<file path="src/rtl/booth_controller.sv">
// rtl/booth_controller.sv - sequencing FSM for a radix-2 Booth multiplier datapath
// Decodes load/clear/shift/add-sub strobes from state and the datapath's q0/qm1 bits.
module booth_controller #(
  parameter int N  = 16,
  parameter int CW = 5
) (
  input  logic clk,
  input  logic rst_n,
  input  logic start,
  input  logic abort,
  input  logic q0,
  input  logic qm1,
  output logic opnd_sel,
  output logic ldM,
  output logic ldQ,
  output logic ldA,
  output logic clrA,
  output logic clrff,
  output logic sftA,
  output logic sftQ,
  output logic addsub,
  output logic busy,
  output logic done
);

  typedef enum logic [2:0] {
    S_IDLE,
    S_LDM,
    S_LDQ,
    S_EVAL,
    S_SHIFT,
    S_DONE
  } state_t;

  localparam logic [CW-1:0] CNT_INIT = CW'(N);
  localparam logic [CW-1:0] CNT_ONE  = CW'(1);

  state_t        state;
  state_t        state_nxt;
  logic [CW-1:0] cnt;

  always_ff @(posedge clk or negedge rst_n) begin
    if (!rst_n) begin
      state <= S_IDLE;
      cnt   <= '0;
    end else begin
      state <= state_nxt;
      if (abort && state != S_IDLE) begin
        cnt <= '0;
      end else if (state == S_LDQ) begin
        cnt <= CNT_INIT;
      end else if (state == S_SHIFT) begin
        cnt <= cnt - CNT_ONE;
      end
    end
  end

  always_comb begin
    state_nxt = state;
    opnd_sel  = 1'b0;
    ldM       = 1'b0;
    ldQ       = 1'b0;
    ldA       = 1'b0;
    clrA      = 1'b0;
    clrff     = 1'b0;
    sftA      = 1'b0;
    sftQ      = 1'b0;
    addsub    = 1'b0;
    busy      = 1'b0;
    done      = 1'b0;

    case (state)
      S_IDLE: begin
        if (start) state_nxt = S_LDM;
      end
      S_LDM: begin
        ldM       = 1'b1;
        clrA      = 1'b1;
        clrff     = 1'b1;
        busy      = 1'b1;
        state_nxt = S_LDQ;
      end
      S_LDQ: begin
        ldQ       = 1'b1;
        opnd_sel  = 1'b1;
        busy      = 1'b1;
        state_nxt = S_EVAL;
      end
      S_EVAL: begin
        busy      = 1'b1;
        // 01 adds M, 10 subtracts M; equal bits leave A untouched
        ldA       = q0 ^ qm1;
        addsub    = ~q0 & qm1;
        state_nxt = S_SHIFT;
      end
      S_SHIFT: begin
        sftA      = 1'b1;
        sftQ      = 1'b1;
        busy      = 1'b1;
        state_nxt = (cnt == CNT_ONE) ? S_DONE : S_EVAL;
      end
      S_DONE: begin
        done      = 1'b1;
        busy      = 1'b1;
        state_nxt = S_IDLE;
      end
      default: state_nxt = S_IDLE;
    endcase

    if (abort && state != S_IDLE) state_nxt = S_IDLE;
  end

endmodule

</file>
<file path="config.mk">
export PLATFORM = asap7
export DESIGN_NAME = booth_controller
export DESIGN_NICKNAME = d
export VERILOG_FILES = /design/src/rtl/booth_controller.sv
export SDC_FILE = /design/constraint.sdc
export NUM_CORES = 1
export LEC_CHECK = 0
export BUFFER_PORTS_ARGS = -buffer_cell BUFx2_ASAP7_75t_R
export CAP_MARGIN = 20
export CORE_MARGIN = 1
export CORE_UTILIZATION = 30
export CORNER = TC
export CTS_CLUSTER_SIZE = 40
export DETAILED_ROUTE_END_ITERATION = 8
export HOLD_SLACK_MARGIN = 2.0
export PLACE_DENSITY = 0.61
export SYNTH_ARGS = -nofsm -noshare
export SYNTH_HDL_FRONTEND = slang
export SYNTH_SLANG_ARGS = --single-unit
</file>
<file path="constraint.sdc">
# times in ps, capacitances in fF
create_clock -name clk -period 410 [get_ports clk]
set_input_delay 20.5 -clock clk [delete_from_list [all_inputs] [get_ports clk]]
set_output_delay 20.5 -clock clk [all_outputs]
set_load 5 [all_outputs]
</file>
# Word level (Yosys, flattened, before mapping)
# Cells that the tools add are included.
[totals] reg_bits=8 in_bits=6 out_inout_bits=11 wordCells=32
[classes] n_addsub=1 eq_ne=7 mux=14 n_bitwise=3 n_reduce_logical=5
[ops] operator="5-bit 2-to-1 mux" count=3
[ops] operator="3-bit one-hot mux with 5 select lines" count=1
[ops] operator="3-bit 2-to-1 mux" count=3
[ops] operator="1-bit 2-to-1 mux" count=7
[ops] operator="3-bit by 2-bit equality test with 1-bit output, second input constant" count=2
[ops] operator="3-bit equality test, second input constant" count=2
[ops] operator="3-bit nonzero test" count=2
[ops] operator="5-bit by 1-bit equality test with 1-bit output, second input constant" count=1
[ops] operator="5-bit OR reduction" count=1
[ops] operator="5-bit by 1-bit subtractor with 5-bit output, second input constant" count=1
[ops] operator="3-bit by 1-bit equality test with 1-bit output, second input constant" count=1
[ops] operator="3-bit zero test" count=1
[ops] operator="3-bit != test, second input constant" count=1
[ops] operator="1-bit AND" count=1
[ops] operator="1-bit logical AND" count=1
[ops] operator="1-bit NOT" count=1
[ops] operator="1-bit bitwise XOR" count=1

# Longest topological paths before layout
# Gate-level depths: netlist of the first run.
[logic_depth] ltp_word=4 depth_mapped=5 depth_no_buf=4

# Worst setup path before layout of the first run
# No wires, ideal clock.
[synth_timing] path_type="register -> output" startpoint="reg state[0]" endpoint="out clrff" t_arrival_ps=201.1 required_ps=389.5 slack_ps=188.4 stages_incl_launch_ff=4 n_path_buf=1 path_cell_list="DFFASRHQNx1 -> INVx1 -> AND3x1 -> BUFx2"
[synth_via] elab_chain_cells=2
[synth_lines] element="from (decl)" line_no="38" text="state_t state;"
[synth_lines] element="from (signal assigned)" line_no="47" text="state <= state_nxt;"
[synth_lines] element="3-bit by 1-bit equality test with 1-bit output"
[synth_lines] element="1-bit 2-to-1 mux"
[synth_lines] element="to (decl)" line_no="18" text="output logic clrff,"
# Every way passes these cells.

# Final worst setup path of the first run
[layout_timing] startpoint="reg state[2]" endpoint="out ldA"
[layout_via] elab_chain_cells=2
[layout_lines] element="3-bit by 2-bit equality test with 1-bit output" line_no="72" text="case (state)"
[layout_lines] element="1-bit 2-to-1 mux" line_no="72"
[layout_lines] element="to (decl)" line_no="16" text="output logic ldA,"
# Every way passes these cells.

==> results of run 1 <==
==> registers in the layout, summed over array words and instances (netlist names) <==
name   count
cnt        5
state      3
==> worst max path at each step <==
| stage | from | cells after the start | endpoint | slack (ps) |
|---|---|---|---|---|
| final | state[2] | 4 | ldA | 141 |
| after global routing | state[2] | 4 | ldA | 133 |
| after floorplan | state[0] | 3 | clrff | 188 |
| after detailed placement | state[1] | 4 | cnt[3] | 168 |
| after CTS | state[2] | 4 | ldA | 140 |
| after global placement | state[1] | 4 | cnt[3] | 170 |
==> metrics by stage <==
stage	util	total power, mW
global route	0.4078	0.1628
finish	0.4078	0.1567
global placement	0.3918	0.1403
floorplan	-	0.1301
detailed placement	0.3918	0.1412
CTS	0.4078	0.1575
==> worst max-delay path, cell delays in order, from the launching register on <==
cell         delay [ps]
DFFASRHQNx1         101
INVx4                26
OR3x1                41
NOR2x1               14
BUFx2                28
==> power groups by stage <==
stage	clock network, mW	registers, mW	logic (mW)
finish	0.0155	0.0470	0.0941
CTS	0.0160	0.0471	0.0943
global route	0.0170	0.0482	0.0977
detailed placement	0	0.0476	0.0936
global placement	0	0.0472	0.0932
floorplan	0	0.0403	0.0898
==> area by class of cell <==
| cell class | count | area share |
|---|---|---|
| multi-input combinational | 41 | 0.4211 |
| timing repair buffer | 19 | 0.1239 |
| tap | 38 | 0.09909 |
| tie | 8 | 0.03129 |
| sequential | 8 | 0.2712 |
| clock buffer | 3 | 0.01956 |
| inverter | 7 | 0.03390 |
==> cell families (layout without fill, tap and decap cells) <==
family,after synthesis,after routing,share of synthesized area
and+or+nand+nor,26,26,0.3245
buffers and inverters,14,29,0.1159
AOI/OAI and AO/OA,12,12,0.1540
DFF,8,8,0.3444
xor gates and xnor gates,3,3,0.05629
other,1,8,0.004967
==> layer usage <==
metal | GRT usage | up-vias
M2 | 0.08601 | 369
M5 | 0.01700 | 0
M6 | 0 | 0
M4 | 0.01884 | 14
M7 | 0 | -
M1 | - | 249
M3 | 0.06689 | 39
==> cells in the mapped netlist <==
cell,count,area share
OR3x1,3,0.030
INVx1,5,0.025
BUFx3,1,0.0099
AND2x4,3,0.050
DFFASRHQNx1,8,0.34
NAND2x1,2,0.020
XNOR2x2,2,0.036
BUFx4f,1,0.013
INVx4,1,0.0099
AND5x2,1,0.033
AO32x2,1,0.015
BUFx2,4,0.033
NAND2x2,1,0.017
BUFx6f,1,0.017
NOR2x1,3,0.030
INVx3,1,0.0083
TIEHIx1,1,0.0050
OA21x2,4,0.046
AOI21x1,4,0.053
AND2x2,2,0.020
NOR2x2,1,0.017
AND5x1,2,0.026
AO21x1,2,0.020
AOI211x1,1,0.020
AND4x1,2,0.023
XNOR2x1,1,0.020
AND3x1,6,0.060
==> summary.txt, run 1 <==
Run status
  • Run status: completed

Clock tree
  • Cts repair resizes: 0
  • Clock transition at path regs: 16 ps
  • Depth of the CTS H-tree: 1
  • Clock tree root driver cell: BUFx2
  • Number of buffers added for setup after CTS: 0
  • CTS Hold Bufs: 3
  • Maximum number of buffers from clock root to sink: 2
  • Cts bufs inserted: 3
  • Clock tree from TritonCTS: built
  • CTS sink cnt: 8
  • Later-pin clock latency in the skew report: about 38 ps

Flow run
  • Number of max-capacitance violations reported: 0

Routing
  • Length of routed M4 wiring: approximately 13 um
  • Routed via count: 671
  • Highest Signal Layer: M5
  • Drt drc: 0
  • M3 layer wire length in the routed design: ~70 um
  • Final routed wire length divided by cell count: roughly 1.3 um
  • Total iterations of the first detailed-routing run: 1
  • Routed Antenna Nets: 0
  • First-iteration detailed-routing DRC count: 0
  • WL M2: 73 um
  • Sum of routed wire length over all layers: 166 um
  • Vias per cell: between 5 and 6

Placement
  • Buffers added on ports: 16
  • Post-Place Worst Slack: about 170 ps
  • Placed cell areas: between 10 and 15 sq um
  • Final GP Congestion: approximately 0.48
  • HPWL reported at the end of detailed placement: 129.6 um
  • DP Cell Count: between 100 and 150

Logic synthesis
  • Cell area after synthesis: 8.806 sq um
  • Synth unique cells: 27
  • Share of synthesized area occupied by flip-flops and latches: 0.3444
  • Warning count from the yosys run: 1
  • Cells after synthesis: 64
  • Flop and latch count out of synthesis: 8
  • Post-synthesis area per instance: 0.1376 sq um

Floorplan
  • Die Footprint: approximately 55 sq um
  • Std-Cell Core Area: 27.43 sq um
  • X dimension of the die: approximately 7.4 um
  • Number of placed I/O pins: 17
  • Overall die height: 7.417 um
  • Initial cell density of the core: 0.3211
  • Number of standard-cell rows in the floorplan: 19

Worst setup path
  • R2r worst-path depth: 4
  • Arrival time of data at the critical path endpoint: roughly 250 ps
  • Critical Path Fanout Max: 10
  • Element type at the critical path start: flop
  • Setup crit end kind: output pin
  • Critical path required time: between 300 and 400 ps
  • WS Path Type: reg2out
  • Reg-to-reg endpoint: cnt[3]
  • Origin of the critical flop-to-flop path: state[1]
  • Reg2Reg Setup Slack: around 160 ps

Power
  • Power density normalized to cell area: between 10000 and 15000 nW/um^2
  • Switching share of power: 0.4865
  • Psw: roughly 76 uW
  • IR Drop Worst-Case VDD: around 4.1 mV
  • Cell leakage power: between 8 and 9 nW
  • Fraction of power consumed by sequential logic: 0.300
  • Clock share of power: 0.099
  • Share of power burned in combinational logic: 0.601
  • Pint: around 80 uW

Timing
  • Fin Hold WS: between 8 and 9 ps
  • Slew Limit Headroom: 0.6722
  • Tmin final: between 200 and 300 ps
  • Max Clock Freq: 3722 MHz
  • Number of setup violations in the final report: 0
  • Final worst clock skew: about 2.1 ps
  • Post-Route Setup TNS: 0 ps
  • Count of final hold-check violations: 0
  • Worst setup slack after layout: 141.3 ps
  • Count of final max-slew check failures: 0
  • Post-route clock period utilization: 0.6553
  • Unrepaired setup endpoints after global routing: false
  • Tightest Pin Transition: between 100 and 150 ps

Global routing
  • Overall track demand over capacity in global routing: 0.03821
  • First-pass GRT wire length: 273 um
  • Number of global-route vias before repair: between 600 and 700
  • Sum of overflow across all layers after global routing: 0
  • Pin count of the biggest net entering global routing: 12

Finish
  • Share of post-route cells with drive strength above 1: 0.4535
  • Most frequent cells in the layout: BUFx2, DFFASRHQNx1, TIEHIx1
  • Area taken by flip-flops and latches: 3.033 sq um
  • Non-filler cells, final: approximately 120
  • Leading cell type in the layout, fill and taps excluded: BUFx2
  • Multi-input combinational cell area: 4.709 sq um
  • Synth-to-Final Area Change: 26.99%
  • Inserted Diodes: 0
  • Post-route cell area: about 11 sq um
  • Count of filler cells inserted in the layout: between 100 and 150
  • Final net count: 94

Worst hold path
  • Classification of the worst-slack hold path: in2async
Note: power is estimated with default switching activity, not from simulation.
==> inputs of run 2 (changes only) <==
- PLACE_DENSITY: 0.61 -> 0.63
- clock period: 410 -> 243 ps (I/O delays scaled with it)
==> summary.txt, run 2 (synthesis results as in run 1) <==
Run status
  • Run status: completed

Timing
  • Number of setup violations in the final report: 0 (unchanged)
  • Slew Limit Headroom: 0.8505 (+0.1783)
  • Post-route clock period utilization: 0.9604
  • Post-Route Setup TNS: 0 ps (unchanged)
  • Count of final hold-check violations: 0 (unchanged)
  • Final worst clock skew: 1.994 ps (-0.07136 ps)
  • Tmin final: between 200 and 250 ps
  • Unrepaired setup endpoints after global routing: false
  • Max Clock Freq: 4285 MHz
  • Tightest Pin Transition: 47.85 ps (-57.06 ps)
  • Count of final max-slew check failures: 0 (unchanged)

Routing
  • Routed via count: 693 (+3.3%)
  • Final routed wire length divided by cell count: 1.260 um (-5.9%)
  • First-iteration detailed-routing DRC count: 12 (+12)
  • Routed Antenna Nets: 0 (unchanged)
  • Length of routed M4 wiring: 15 um (+15%)
  • Drt drc: 0 (unchanged)
  • Total iterations of the first detailed-routing run: 2 (+1)
  • Sum of routed wire length over all layers: 165 um (-0.60%)
  • M3 layer wire length in the routed design: 78 um (+8.3%)
  • WL M2: 59 um (-19%)
  • Vias per cell: 5.290 (-2.2%)

Finish
  • Inserted Diodes: 0 (unchanged)
  • Final net count: 101 (+7.4%)
  • Count of filler cells inserted in the layout: 158 (+11%)
  • Synth-to-Final Area Change: 33.78%
  • Non-filler cells, final: 131 (+5.6%)
  • Most frequent cells in the layout: BUFx2, DFFASRHQNx1, TIEHIx1
  • Register name with the most flops: cnt
  • Max reg flops: 5 (unchanged)
  • Share of post-route cells with drive strength above 1: 0.4946 (+0.04114)
  • Leading cell type in the layout, fill and taps excluded: BUFx2
  • Registers with the most flip-flops: cnt: 5 flops, state: 3 flops

Global routing
  • Sum of overflow across all layers after global routing: 0 (unchanged)
  • Overall track demand over capacity in global routing: 0.03973 (+0.001518)
  • Number of global-route vias before repair: 690 (+10%)
  • Pin count of the biggest net entering global routing: 11 (-1)
  • First-pass GRT wire length: 282 um (+3.3%)

Worst setup path
  • Cells along the critical path: BUFx3, INVx3, AND5x1, BUFx2
  • WS Path Type: reg2out
  • Element type at the critical path start: flop
  • Critical path required time: 231 ps (-159 ps)
  • Arrival time of data at the critical path endpoint: 221 ps (-27 ps)
  • Critical Path Max Stage Delay: 63 ps (-38 ps)
  • Standard cell with the maximum stage delay on the critical path: DFFASRHQNx1
  • Setup crit end kind: output pin
  • Critical Path Fanout Max: 10 (unchanged)

Placement
  • Final GP Congestion: 0.4633 (-3.1%)
  • HPWL reported at the end of detailed placement: 135.7 um (+4.7%)
  • Buffers added on ports: 16 (unchanged)
  • DP Cell Count: 123 (+4.2%)

Clock tree
  • Later-pin clock latency in the skew report: 37 ps (about the same)
  • Cts bufs inserted: 3 (unchanged)
  • CTS sink cnt: 8 (unchanged)
  • Cts repair resizes: 0 (unchanged)
  • Clock tree from TritonCTS: built
  • Maximum number of buffers from clock root to sink: 2 (unchanged)
  • Clock tree root driver cell: BUFx2
  • Depth of the CTS H-tree: 1 (unchanged)
  • Clock transition at path regs: 15 ps (-2 ps)

Floorplan
  • Number of standard-cell rows in the floorplan: 19 (unchanged)
  • Number of placed I/O pins: 17 (unchanged)
  • Overall die height: 7.417 um (unchanged)
  • X dimension of the die: 7.417 um (unchanged)
  • Die Footprint: 55.01 sq um (unchanged)
  • Std-Cell Core Area: 27.43 sq um (unchanged)
  • Initial cell density of the core: 0.3211 (unchanged)

Worst hold path
  • Classification of the worst-slack hold path: in2reg

Flow run
  • Number of max-capacitance violations reported: 0 (unchanged)

Power
  • Power density normalized to cell area: 23640 nW/um^2 (+69%)
  • Post-layout total power: 278.4 uW (+78%)
  • IR Drop Worst-Case VDD: 8.614 mV (+110%)
  • Cell leakage power: 9.216 nW (+13%)
## run 2: cell count changes in the layout (fill, tap and decap cells not counted), sizes merged
cell  delta
BUF      +7
## run 2: metal layers
| layer | GRT usage | share of wire | vias to the layer above |
|---|---|---|---|
| M1 | - | - | 263 |
| M2 | 0.07677 | 0.36 | 375 |
| M3 | 0.07407 | 0.47 | 41 |
| M4 | 0.02464 | 0.091 | 14 |
| M5 | 0.02069 | 0.067 | 0 |
| M6 | 0 | 0 | 0 |
| M7 | 0 | 0 | - |
## run 2: worst paths after layout
| path | endpoint | startpoint | slack (ps) | depth (start not counted) |
|---|---|---|---|---|
| setup / recovery | addsub | state[1] | 10 | 4 |
| hold / removal | state[2] | abort | 8 | 3 |
| setup reg to reg | cnt[4] | state[2] | 24 | 5 |
| hold reg to reg | cnt[3] | cnt[3] | 81 | 2 |
| max in group asynchronous | state[0] | rst_n | 211 | 4 |
| min in group asynchronous | cnt[0] | rst_n | 18 | 4 |
## run 2: timing repair
item	4_1_cts	5_1_grt
endpoints found under the hold margin	10	4
setup buffers	1	0
hold buffers	3	1
setup endpoints to repair	1	0
## run 2: critical path, delay by kind of cell, from the launching register on
kind | cells | cell delay, ps
and+or+nand+nor | 1 | 39
DFF | 1 | 63
buffers and inverters | 3 | 80
## run 2: power by group
group / internal, mW / total, mW / switching [mW]
Sequential: 0.0501 / 0.0618 / 0.0117
Combinational: 0.0852 / 0.192 / 0.107
Clock: 0.0126 / 0.0247 / 0.0121
## run 2: cell type report
class / instances / area, sq um / area share
sequential: 8 / 3.033 / 0.2574
clock buffer: 3 / 0.2187 / 0.01856
tie: 8 / 0.3499 / 0.02970
tap: 38 / 1.108 / 0.09406
timing repair buffer: 26 / 1.983 / 0.1683
multi-input combinational: 41 / 4.709 / 0.3998
inverter: 7 / 0.3791 / 0.03218
## run 2: metrics by stage
step                      instance area (sq um)  hold WS [ps]    util  setup WS (ps)
after floorplan                           9.113        -9.013       -          27.40
after global placement                    11.18         12.91  0.4078          29.49
after detailed placement                  11.18         12.99  0.4078          26.88
after CTS                                 11.71         2.659  0.4269          9.030
after global routing                      11.78         6.371  0.4296          2.188
final                                     11.78         8.137  0.4296          9.628
==> inputs of run 3 (changes only) <==
- RECOVER_POWER: default -> 50
==> summary.txt, run 3 (synthesis results as in run 1) <==
Routing
  • Drt drc: 0 (unchanged)
  • M3 layer wire length in the routed design: 77 um (-1.3%)
  • Routed Antenna Nets: 0 (unchanged)
  • Vias per cell: 5.282 (-0.14%)
  • Routed via count: 692 (-0.14%)
  • Final routed wire length divided by cell count: 1.244 um (-1.2%)
  • First-iteration detailed-routing DRC count: 15 (+3)
  • Total iterations of the first detailed-routing run: 2 (unchanged)
  • Sum of routed wire length over all layers: 163 um (-1.2%)
  • Length of routed M4 wiring: 14 um (-6.7%)
  • WL M2: 60 um (+1.7%)

Global routing
  • Overall track demand over capacity in global routing: 0.03973 (unchanged)
  • Pin count of the biggest net entering global routing: 11 (unchanged)
  • Sum of overflow across all layers after global routing: 0 (unchanged)
  • Number of global-route vias before repair: 690 (unchanged)
  • First-pass GRT wire length: 282 um (unchanged)

Timing
  • Count of final max-slew check failures: 0 (unchanged)
  • Post-route clock period utilization: 0.9594 (about the same)
  • Slew Limit Headroom: 0.8508 (about the same)
  • Unrepaired setup endpoints after global routing: false
  • Max Clock Freq: 4289 MHz (about the same)
  • Worst setup slack after layout: 9.854 ps (+0.2261 ps)
  • Tmin final: 233.1 ps (-0.2261 ps)
  • Count of final hold-check violations: 0 (unchanged)
  • Number of setup violations in the final report: 0 (unchanged)
  • Final worst clock skew: 1.994 ps (+0.0007300 ps)
  • Tightest Pin Transition: 47.75 ps (-0.09799 ps)
  • Post-Route Setup TNS: 0 ps (unchanged)

Floorplan
  • Std-Cell Core Area: 27.43 sq um (unchanged)
  • Initial cell density of the core: 0.3211 (unchanged)
  • Number of standard-cell rows in the floorplan: 19 (unchanged)
  • Die Footprint: 55.01 sq um (unchanged)
  • Overall die height: 7.417 um (unchanged)
  • Number of placed I/O pins: 17 (unchanged)
  • X dimension of the die: 7.417 um (unchanged)

Worst setup path
  • WS Path Type: reg2out
  • Critical path required time: 231 ps (about the same)
  • Element type at the critical path start: flop
  • Setup crit end kind: output pin
  • R2r worst-path depth: 5 (unchanged)
  • Critical Path Fanout Max: 10 (unchanged)
  • Reg2Reg Setup Slack: 24 ps (about the same)
  • Arrival time of data at the critical path endpoint: 221 ps (about the same)
  • Reg-to-reg endpoint: cnt[4]
  • Origin of the critical flop-to-flop path: state[2]

Clock tree
  • Later-pin clock latency in the skew report: 37 ps (about the same)
  • Clock transition at path regs: 15 ps (about the same)
  • CTS sink cnt: 8 (unchanged)
  • Cts bufs inserted: 3 (unchanged)
  • Clock tree root driver cell: BUFx2
  • Maximum number of buffers from clock root to sink: 2 (unchanged)
  • Clock tree from TritonCTS: built
  • Cts repair resizes: 0 (unchanged)
  • Depth of the CTS H-tree: 1 (unchanged)

Power
  • Power density normalized to cell area: 23570 nW/um^2 (-0.26%)
  • IR Drop Worst-Case VDD: 8.590 mV (-0.27%)
  • Cell leakage power: 9.152 nW (-0.70%)

Finish
  • Most frequent cells in the layout: BUFx2, DFFASRHQNx1, TIEHIx1
  • Register name with the most flops: cnt
  • Max reg flops: 5 (unchanged)
  • Share of post-route cells with drive strength above 1: 0.4946 (unchanged)
  • Leading cell type in the layout, fill and taps excluded: BUFx2
  • Final net count: 101 (unchanged)
  • Registers with the most flip-flops: cnt: 5 flops, state: 3 flops
  • Inserted Diodes: 0 (unchanged)
  • Synth-to-Final Area Change: 33.61%

Run status
  • Run status: completed

Placement
  • Post-Place Worst Slack: 26.88 ps (unchanged)
  • HPWL reported at the end of detailed placement: 135.7 um (unchanged)
  • Final GP Congestion: 0.4633 (unchanged)
  • Buffers added on ports: 16 (unchanged)

Worst hold path
  • Hold Crit Depth: 3 (unchanged)
  • Classification of the worst-slack hold path: in2reg
  • Hold endpoint: state[2]
  • Min-Delay Startpoint: abort

Flow run
  • Number of max-capacitance violations reported: 0 (unchanged)
## run 3: routing by layer
layer / global-route usage / part of all wire / vias to the layer above
M4: 0.02464 / 0.086 / 14
M3: 0.07407 / 0.47 / 37
M7: 0 / 0 / -
M1: - / - / 263
M5: 0.02069 / 0.067 / 0
M6: 0 / 0 / 0
M2: 0.07677 / 0.37 / 378
## run 3: stage by stage
step	std cells	cell area [sq um]	hold slack (ps)	util	total power, mW
after floorplan	71	9.113	-9.013	-	0.2195
after global placement	123	11.18	12.91	0.4078	0.2485
after detailed placement	123	11.18	12.99	0.4078	0.2501
after CTS	130	11.71	2.659	0.4269	0.2794
after global routing	131	11.77	6.371	0.4290	0.2881
final	131	11.77	8.160	0.4290	0.2774
## run 3: area by class of cell
class,count,area (sq um)
tie cells,8,0.3499
inverters,7,0.3791
multi-input cells,41,4.709
fillers,159,15.66
clock buffers,3,0.2187
repair buffers,26,1.968
well taps,38,1.108
flip-flops and latches,8,3.033
## run 3: critical path, stage by stage, from the launching register on
cell and delay (ps):
DFFASRHQNx1 63, BUFx3 35, INVx3 16, AND5x1 39, BUFx2 29
## run 3: worst max-delay path by stage
| stage | startpoint | to | slack [ps] |
|---|---|---|---|
| 6_report | state[1] | addsub | 10 |
| 5_1_grt | state[1] | addsub | 2 |
| 4_1_cts | state[1] | addsub | 9 |
| 3_5_place_dp | state[2] | cnt[4] | 27 |
| 3_3_place_gp | state[2] | cnt[4] | 29 |
| 2_1_floorplan | state[0] | cnt[3] | 27 |
## run 3: timing repair
action,in CTS,in global routing
hold endpoints to repair,10,4
setup endpoints to repair,1,0
hold buffers,3,1
setup buffers,1,0
## run 3: power breakdown
part           switching (mW)  leakage [nW]  internal [mW]
Clock                  0.0121         0.205         0.0126
Sequential             0.0116          1.20         0.0501
Combinational           0.106          7.74         0.0846
Total                   0.130          9.15          0.147
